### src/rtl/pipe_hazard_ctrl.sv
// Pipeline hazard sequencer for the 5-stage core.
// This block drives the hold, flush and bubble controls for the PC, IF/ID, ID/EX
// and EX/MEM registers. It covers three cases:
//   - load-use stalls,
//   - multi-cycle ALU (mul/div) stalls,
//   - control flushes on a taken branch or jump.
// EX-stage forwarding is handled elsewhere. This block only resolves the hazards
// that forwarding cannot.
module pipe_hazard_ctrl #(
  parameter int HOLD_TIMEOUT = 64,  // max consecutive BUSY cycles before timeout (>=2)
  parameter int CNT_W        = 16   // width of stall performance counter
) (
  input  logic             sys_clk,
  input  logic             sys_arstn,
  input  logic [4:0]       id_Rs1_i,
  input  logic [4:0]       id_Rs2_i,
  input  logic             id_use_rs2_i,
  input  logic [4:0]       ex_Rd_i,
  input  logic             ex_MemRead_i,
  input  logic             ex_hold_i,
  input  logic             ex_jump_i,
  output logic             pc_hold_o,
  output logic             if_id_hold_o,
  output logic             if_id_flush_o,
  output logic             id_ex_hold_o,
  output logic             id_ex_flush_o,
  output logic             ex_mem_bubble_o,
  output logic             timeout_o,
  output logic [CNT_W-1:0] stall_cnt_o
);

  // Wide enough to hold HOLD_TIMEOUT itself, which is where busy_cnt saturates.
  localparam int BC_W = $clog2(HOLD_TIMEOUT + 1);

  typedef enum logic {
    IDLE,
    BUSY
  } state_t;

  state_t            state, state_nxt;
  logic [BC_W-1:0]   busy_cnt, busy_cnt_nxt;
  logic              timeout_set;
  logic              load_use;

  // Load-use hazard detection.
  // A load in EX writes a register that the ID instruction reads. x0 never
  // carries a dependency. rs2 only counts when the ID instruction actually
  // reads it.
  always_comb begin
    load_use = ex_MemRead_i && (ex_Rd_i != 5'd0) &&
               ((ex_Rd_i == id_Rs1_i) || (id_use_rs2_i && (ex_Rd_i == id_Rs2_i)));
  end

  // Next-state logic and control outputs.
  // Priority in IDLE is ALU hold > jump > load-use. Holds and flushes for the
  // same register are never raised together.
  always_comb begin
    // NOTE: every signal gets a default before the case so no path leaves one
    // unassigned, which would otherwise infer a latch.
    pc_hold_o       = 1'b0;
    if_id_hold_o    = 1'b0;
    if_id_flush_o   = 1'b0;
    id_ex_hold_o    = 1'b0;
    id_ex_flush_o   = 1'b0;
    ex_mem_bubble_o = 1'b0;
    state_nxt       = state;
    busy_cnt_nxt    = busy_cnt;
    timeout_set     = 1'b0;

    case (state)
      IDLE: begin
        if (ex_hold_i) begin
          pc_hold_o       = 1'b1;
          if_id_hold_o    = 1'b1;
          id_ex_hold_o    = 1'b1;
          ex_mem_bubble_o = 1'b1;
          state_nxt       = BUSY;
          busy_cnt_nxt    = BC_W'(1);
        end else if (ex_jump_i) begin
          // Discard the two wrong-path instructions fetched behind the branch.
          if_id_flush_o = 1'b1;
          id_ex_flush_o = 1'b1;
        end else if (load_use) begin
          // One bubble lets the load reach MEM, where forwarding picks it up.
          pc_hold_o     = 1'b1;
          if_id_hold_o  = 1'b1;
          id_ex_flush_o = 1'b1;
        end
      end

      BUSY: begin
        if (ex_hold_i) begin
          pc_hold_o       = 1'b1;
          if_id_hold_o    = 1'b1;
          id_ex_hold_o    = 1'b1;
          ex_mem_bubble_o = 1'b1;
          if (busy_cnt != BC_W'(HOLD_TIMEOUT)) busy_cnt_nxt = busy_cnt + BC_W'(1);
          if (busy_cnt == BC_W'(HOLD_TIMEOUT - 1)) timeout_set = 1'b1;
        end else begin
          // Result is valid this cycle: let EX/MEM capture it.
          // Jump and load-use are ignored here, because a mul/div cannot be a
          // jump and ID was frozen behind it.
          state_nxt    = IDLE;
          busy_cnt_nxt = '0;
        end
      end

      default: begin
        state_nxt    = IDLE;
        busy_cnt_nxt = '0;
      end
    endcase
  end

  // State register, busy counter and sticky timeout flag.
  always_ff @(posedge sys_clk or negedge sys_arstn) begin
    if (!sys_arstn) begin
      state     <= IDLE;
      busy_cnt  <= '0;
      timeout_o <= 1'b0;
    end else begin
      // NOTE: sequential state uses non-blocking assignments so every register
      // samples pre-edge values regardless of statement order.
      state    <= state_nxt;
      busy_cnt <= busy_cnt_nxt;
      if (timeout_set) timeout_o <= 1'b1;
    end
  end

  // Saturating count of cycles in which the PC was held.
  always_ff @(posedge sys_clk or negedge sys_arstn) begin
    if (!sys_arstn) begin
      stall_cnt_o <= '0;
    end else if (pc_hold_o && (stall_cnt_o != {CNT_W{1'b1}})) begin
      stall_cnt_o <= stall_cnt_o + CNT_W'(1);
    end
  end

endmodule

### config.mk
export PLATFORM = asap7
export DESIGN_NAME = pipe_hazard_ctrl
export DESIGN_NICKNAME = d
export VERILOG_FILES = /design/src/rtl/pipe_hazard_ctrl.sv
export SDC_FILE = /design/constraint.sdc
export NUM_CORES = 1
export LEC_CHECK = 0
export ABC_AREA = 1
export BUFFER_PORTS_ARGS = -buffer_cell BUFx2_ASAP7_75t_R
export CAP_MARGIN = 40
export CORE_UTILIZATION = 35
export CORNER = BC
export CTS_BUF_LIST = BUFx4_ASAP7_75t_R BUFx8_ASAP7_75t_R
export DETAILED_ROUTE_END_ITERATION = 6
export HOLD_SLACK_MARGIN = 15.0
export SETUP_SLACK_MARGIN = 2.0
export SLEW_MARGIN = 30
export SYNTH_ARGS = -nofsm -noshare
export SYNTH_HDL_FRONTEND = slang
export SYNTH_SLANG_ARGS = --single-unit
### constraint.sdc
# times in ps, capacitances in fF
create_clock -name sys_clk -period 470 [get_ports sys_clk]
set_clock_uncertainty 15 [all_clocks]
set_input_delay 94 -clock sys_clk [delete_from_list [all_inputs] [get_ports sys_clk]]
set_output_delay 94 -clock sys_clk [all_outputs]
set_load 0.5 [all_outputs]
==> results.cfg, run 1 <==
[run_status]
status = finished clean

[grt]
grt_first_pass_wirelength_um = 797
grt_overflow = 0
grt_usage = 0.04965
grt_pass1_vias = 1720
grt_max_degree = 26

[clock_network]
cts_root_buf = BUFx4
postCtsSetupRepairBufs = 0
clock_sinks = 25
cts_tree = done
cts_hold_buf = 0
htree_levels = 1
clockBufferDepth = 2
clk_latency_ps = 40
cts_resized = 0
clk_pin_slew_ps = 20
cts_made_buffers = 3

[synth]
synth-seq-area-share = 0.3224
yosysUniqueCellTypes = 29
synth_seq_cells = 25
ys.warnings.count = 1
syn_area_um2 = 29.39
syn_inst = 208
avgSynthCellArea_um2 = 0.1413

[timing]
hold_violations = 0
fmax_ghz = 2.843
finalWorstSetupSlack_ps = 118.2
finalSetupViolCount = 0
period_needed_ps = 351.8
drv_slew = 0
worst_pin_slew_ps = 84.93
rsz0062_at_grt = no
maxSlewHeadroom = 0.7346
fin_crit_sh = 0.7484
fin_tns_setup_ps = 0

[layout]
layout.nets = 296
antenna_cells = 0
syn_to_final_growth_pct = 19.64
drive_above_1_share = 0.3686
layout_common_cells = 43 x BUFx2, 30 x INVx1, 25 x DFFASRHQNx1, 25 x TIEHIx1
final_common_cell = BUFx2

[detailed_routing]
totalWireLength_um = 473
wl_m2_um = 193
avgRoutedWirePerCell_um = 1.391
wl_m3_um = 218
via_per_inst = 5.456
drtIter0Drc = 30
drc_errors = 0
vias = 1855
wl_m4_um = 42
ant_nets = 0
dr.pass1.iters = 2

[setup_path]
cp_max_fo = 15
arrival_ps = 243
required_ps = 361
criticalPathCategory = in2out
cp-end-kind = output pin
start_kind = input port

[placed_design]
pre_cts_slack_ps = 118.0
io_buffers = 43
dp_hpwl_um = 387.2
place_congestion = 0.5228

[floorplanning]
die_h_um = 11.16
coreArea_um2 = 81.31
start_util = 0.3615
dieArea_um2 = 124.6
chipWidth_um = 11.16
io_pins = 44
rows = 33

[pwr]
power.total_mw = 0.3704
total_leakage_power_nw = 18.63
p_per_area_nw_per_um2 = 10530
ir_drop_uv = 2166

[flow_run]
cap_viol_max_count = 0

[hold_path]
hp-class = reg2reg
-- Yosys cell counts --
master | count | area [µm²]
AND3x1 | 2 | 0.1750
BUFx12f | 2 | 0.5249
XNOR2x2 | 1 | 0.1604
NAND3x2 | 1 | 0.2916
BUFx2 | 3 | 0.2187
AO22x1 | 4 | 0.5249
NOR3x2 | 2 | 0.5832
OA21x2 | 6 | 0.6124
BUFx4f | 2 | 0.2333
NAND3x1 | 4 | 0.6415
AO21x1 | 3 | 0.2624
NAND2x1 | 17 | 1.487
NOR2x2 | 11 | 1.604
DFFASRHQNx1 | 25 | 9.477
AOI21x1 | 15 | 1.750
AND2x2 | 2 | 0.1750
INVx2 | 7 | 0.4082
INVx1 | 30 | 1.312
OAI21x1 | 13 | 1.516
OR2x2 | 1 | 0.08748
XOR2x2 | 19 | 3.047
OR5x1 | 1 | 0.1166
NOR2x1 | 19 | 1.662
NAND2x2 | 1 | 0.1458
AND4x1 | 2 | 0.2041
NOR3x1 | 12 | 1.925
TIEHIx1 | 1 | 0.04374
OR4x1 | 1 | 0.1021
INVx5 | 1 | 0.1021
-- metrics by stage --
stage / area (µm²) / hold slack [ps] / utilization / cells
2_1_floorplan: 30.44 / 21.03 / - / 232
3_3_place_gp: 34.61 / 22.82 / 0.4257 / 335
3_5_place_dp: 34.76 / 22.71 / 0.4275 / 336
4_1_cts: 35.17 / 22.94 / 0.4325 / 340
5_1_grt: 35.17 / 24.58 / 0.4325 / 340
6_report: 35.17 / 22.51 / 0.4325 / 340
-- logic make-up after synthesis --
logic type | Yosys count | synth area share
compound gates | 41 | 0.1587
xor+xnor | 20 | 0.1091
buf+inv | 45 | 0.09524
flops | 25 | 0.3224
other cells | 1 | 0.001488
simple gates | 76 | 0.3130
-- path summary, 6_finish.rpt --
kind | slack [ps] | end | cells past startpoint | start
setup reg to reg | 186 | stall_cnt_o[13] | 8 | stall_cnt_o[0]
hold / removal | 23 | timeout_o | 1 | timeout_o
max in group asynchronous | 375 | stall_cnt_o[10] | 1 | sys_arstn
hold reg to reg | 23 | timeout_o | 1 | timeout_o
setup / recovery | 118 | pc_hold_o | 11 | ex_Rd_i[4]
min in group asynchronous | 48 | stall_cnt_o[7] | 1 | sys_arstn
-- state kept, by name (all words and copies together), names as in the netlist --
name / flops
state: 1
stall_cnt_o: 16
timeout_o: 1
busy_cnt: 7
-- metal layers --
| metal | vias to the layer above | part of all wire | GRT usage |
|---|---|---|---|
| M1 | 756 | - | - |
| M2 | 1012 | 0.41 | 0.1106 |
| M3 | 69 | 0.46 | 0.09294 |
| M4 | 18 | 0.089 | 0.02045 |
| M5 | 0 | 0.038 | 0.01955 |
| M6 | 0 | 0 | 0 |
| M7 | - | 0 | 0 |
-- layout make-up --
cell class / count / area, µm²
fillers: 431 / 46.15
multi-input cells: 137 / 17.07
flip-flops and latches: 25 / 9.477
repair buffers: 45 / 3.368
well taps: 66 / 1.925
inverters: 38 / 1.823
tie cells: 25 / 1.094
clock buffers: 4 / 0.4082
-- critical path, stage by stage --
cell	delay, ps
BUFx2	14
INVx1	11
NAND2x1	9
NAND2x1	9
NOR2x1	12
NAND2x1	11
NOR2x1	9
OAI21x1	13
OAI21x1	8
BUFx3	27
BUFx2	21
-- power breakdown --
group | total, mW | switching, mW | internal (mW) | leakage [nW]
clock network | 0.0452 | 0.0247 | 0.0205 | 0.304
logic | 0.208 | 0.109 | 0.0984 | 15.5
registers | 0.118 | 0.0222 | 0.0953 | 2.85
total | 0.370 | 0.156 | 0.214 | 18.6
(Power assumes the default switching activity.)
==> run 2, diff against run 1 <==
clock period = 289 ps   (was 470 ps; I/O delays follow)
==> run 2 against run 1 <==
Final cell count up 1.2%; largest power group unchanged; sequential share of layout area shrank 0.20 points; critical path type unchanged; clock-buffer cell count unchanged; clock power up 61%.
==> results.cfg, run 2 (synthesized netlist as in run 1, its figures left out) <==
[pwr]
ir_drop_uv = 4184
p_per_area_nw_per_um2 = 17010
total_leakage_power_nw = 18.82
power.total_mw = 0.6027

[layout]
largest_reg_flops = 16
max_flop_register = stall_cnt_o
layout_common_cells = 45 x BUFx2, 30 x INVx1, 25 x DFFASRHQNx1, 25 x TIEHIx1
syn_to_final_growth_pct = 20.54
layout.nets = 300
final_common_cell = BUFx2
antenna_cells = 0
drive_above_1_share = 0.3777
top_regs = stall_cnt_o: 16 flops, busy_cnt: 7 flops

[detailed_routing]
wl_m2_um = 196
totalWireLength_um = 492
ant_nets = 0
wl_m3_um = 229
drc_errors = 0
dr.pass1.iters = 3
wl_m4_um = 47
vias = 1922
avgRoutedWirePerCell_um = 1.430
drtIter0Drc = 15
via_per_inst = 5.587

[grt]
grt_pass1_vias = 1895
grt_usage = 0.05168
grt_overflow = 0
grt_max_degree = 26
grt_first_pass_wirelength_um = 841

[flow_run]
cap_viol_max_count = 0

[floorplanning]
start_util = 0.3615
coreArea_um2 = 81.31
dieArea_um2 = 124.6
chipWidth_um = 11.16
die_h_um = 11.16
rows = 33
io_pins = 44

[setup_path]
reg2reg_slack_ps = 38
cp-end-kind = output pin
cp_max_fo = 4
crit_buf_inv = 3
crit_top_cell = NAND2x1
regToRegEndpoint = stall_cnt_o[12]
rr_startpoint = stall_cnt_o[0]
arrival_ps = 182
crit_chain = BUFx2, INVx1, NAND2x1, NAND2x1, NOR2x1, NAND2x1, NOR2x1, OAI21x1, OAI21x1, BUFx2
cpMaxStageDelayCell = BUFx2
start_kind = input port
r2r_cells = 8
required_ps = 216
criticalPathCategory = in2out
critical-path-top-delay-family = simple AND/OR/NAND/NOR gates
slowest_delay_ps = 18

[hold_path]
min_from = ex_hold_i
hp-class = in2reg
whs_path_depth = 2
whs_endpoint = state

[timing]
drv_slew = 0
hold_violations = 0
fmax_ghz = 3.924
worst_pin_slew_ps = 86.95
fin_crit_sh = 0.8818
fin_tns_setup_ps = 0
period_needed_ps = 254.8
rsz0062_at_grt = no
finalSetupViolCount = 0
maxSlewHeadroom = 0.7283

[clock_network]
cts_made_buffers = 3
cts_tree = done
postCtsSetupRepairBufs = 0
clk_pin_slew_ps = 19
cts_resized = 0
clock_sinks = 25
cts_root_buf = BUFx4
clockBufferDepth = 2
htree_levels = 1
clk_latency_ps = 41

[placed_design]
place_congestion = 0.5097
dp_hpwl_um = 396.1
io_buffers = 43

[run_status]
status = finished clean
-- run 2: per-stage QoR --
stage                     setup slack [ps]  utilization  std cells  hold slack (ps)  instance area (µm²)
after floorplan                      29.15            -        232            21.03                30.44
after global placement               32.99       0.4289        338            22.62                34.88
after detailed placement             32.93       0.4289        338            22.88                34.88
after CTS                            32.93       0.4357        344            18.45                35.43
after global routing                 26.21       0.4357        344            19.62                35.43
final                                34.16       0.4357        344            18.59                35.43
-- run 2: where the power goes --
group	internal, mW	switching (mW)	total (mW)
Sequential	0.155	0.0359	0.191
Clock	0.0333	0.0396	0.0729
Combinational	0.160	0.179	0.339
Total	0.348	0.254	0.603
-- run 2: area by class of cell --
class | instances | area (µm²)
Clock buffer | 4 | 0.4082
Tap cell | 66 | 1.925
Multi-Input combinational cell | 137 | 17.07
Timing Repair Buffer | 49 | 3.630
Fill cell | 434 | 45.88
Tie cell | 25 | 1.094
Sequential cell | 25 | 9.477
Inverter | 38 | 1.823
-- run 2: routing by layer --
layer | global-route usage | share of wire | vias up
M2 | 0.1141 | 0.40 | 1058
M1 | - | - | 764
M4 | 0.02208 | 0.096 | 17
M3 | 0.09920 | 0.47 | 83
M5 | 0.01753 | 0.037 | 0
M7 | 0 | 0 | -
M6 | 0 | 0 | 0
-- run 2: how the worst max path moves through the flow --
stage | slack [ps] | depth (start not counted) | to | startpoint
floorplan | 29 | 10 | pc_hold_o | id_Rs2_i[2]
global placement | 33 | 10 | if_id_hold_o | ex_Rd_i[4]
detailed placement | 33 | 10 | if_id_hold_o | ex_Rd_i[4]
CTS | 33 | 10 | if_id_hold_o | ex_Rd_i[4]
global route | 26 | 10 | if_id_hold_o | ex_Rd_i[4]
finish | 34 | 10 | if_id_hold_o | ex_Rd_i[4]
-- run 2: repair_timing --
item	CTS	global route
setup endpoints to repair	0	0
hold endpoints to repair	9	0
hold buffers	2	0
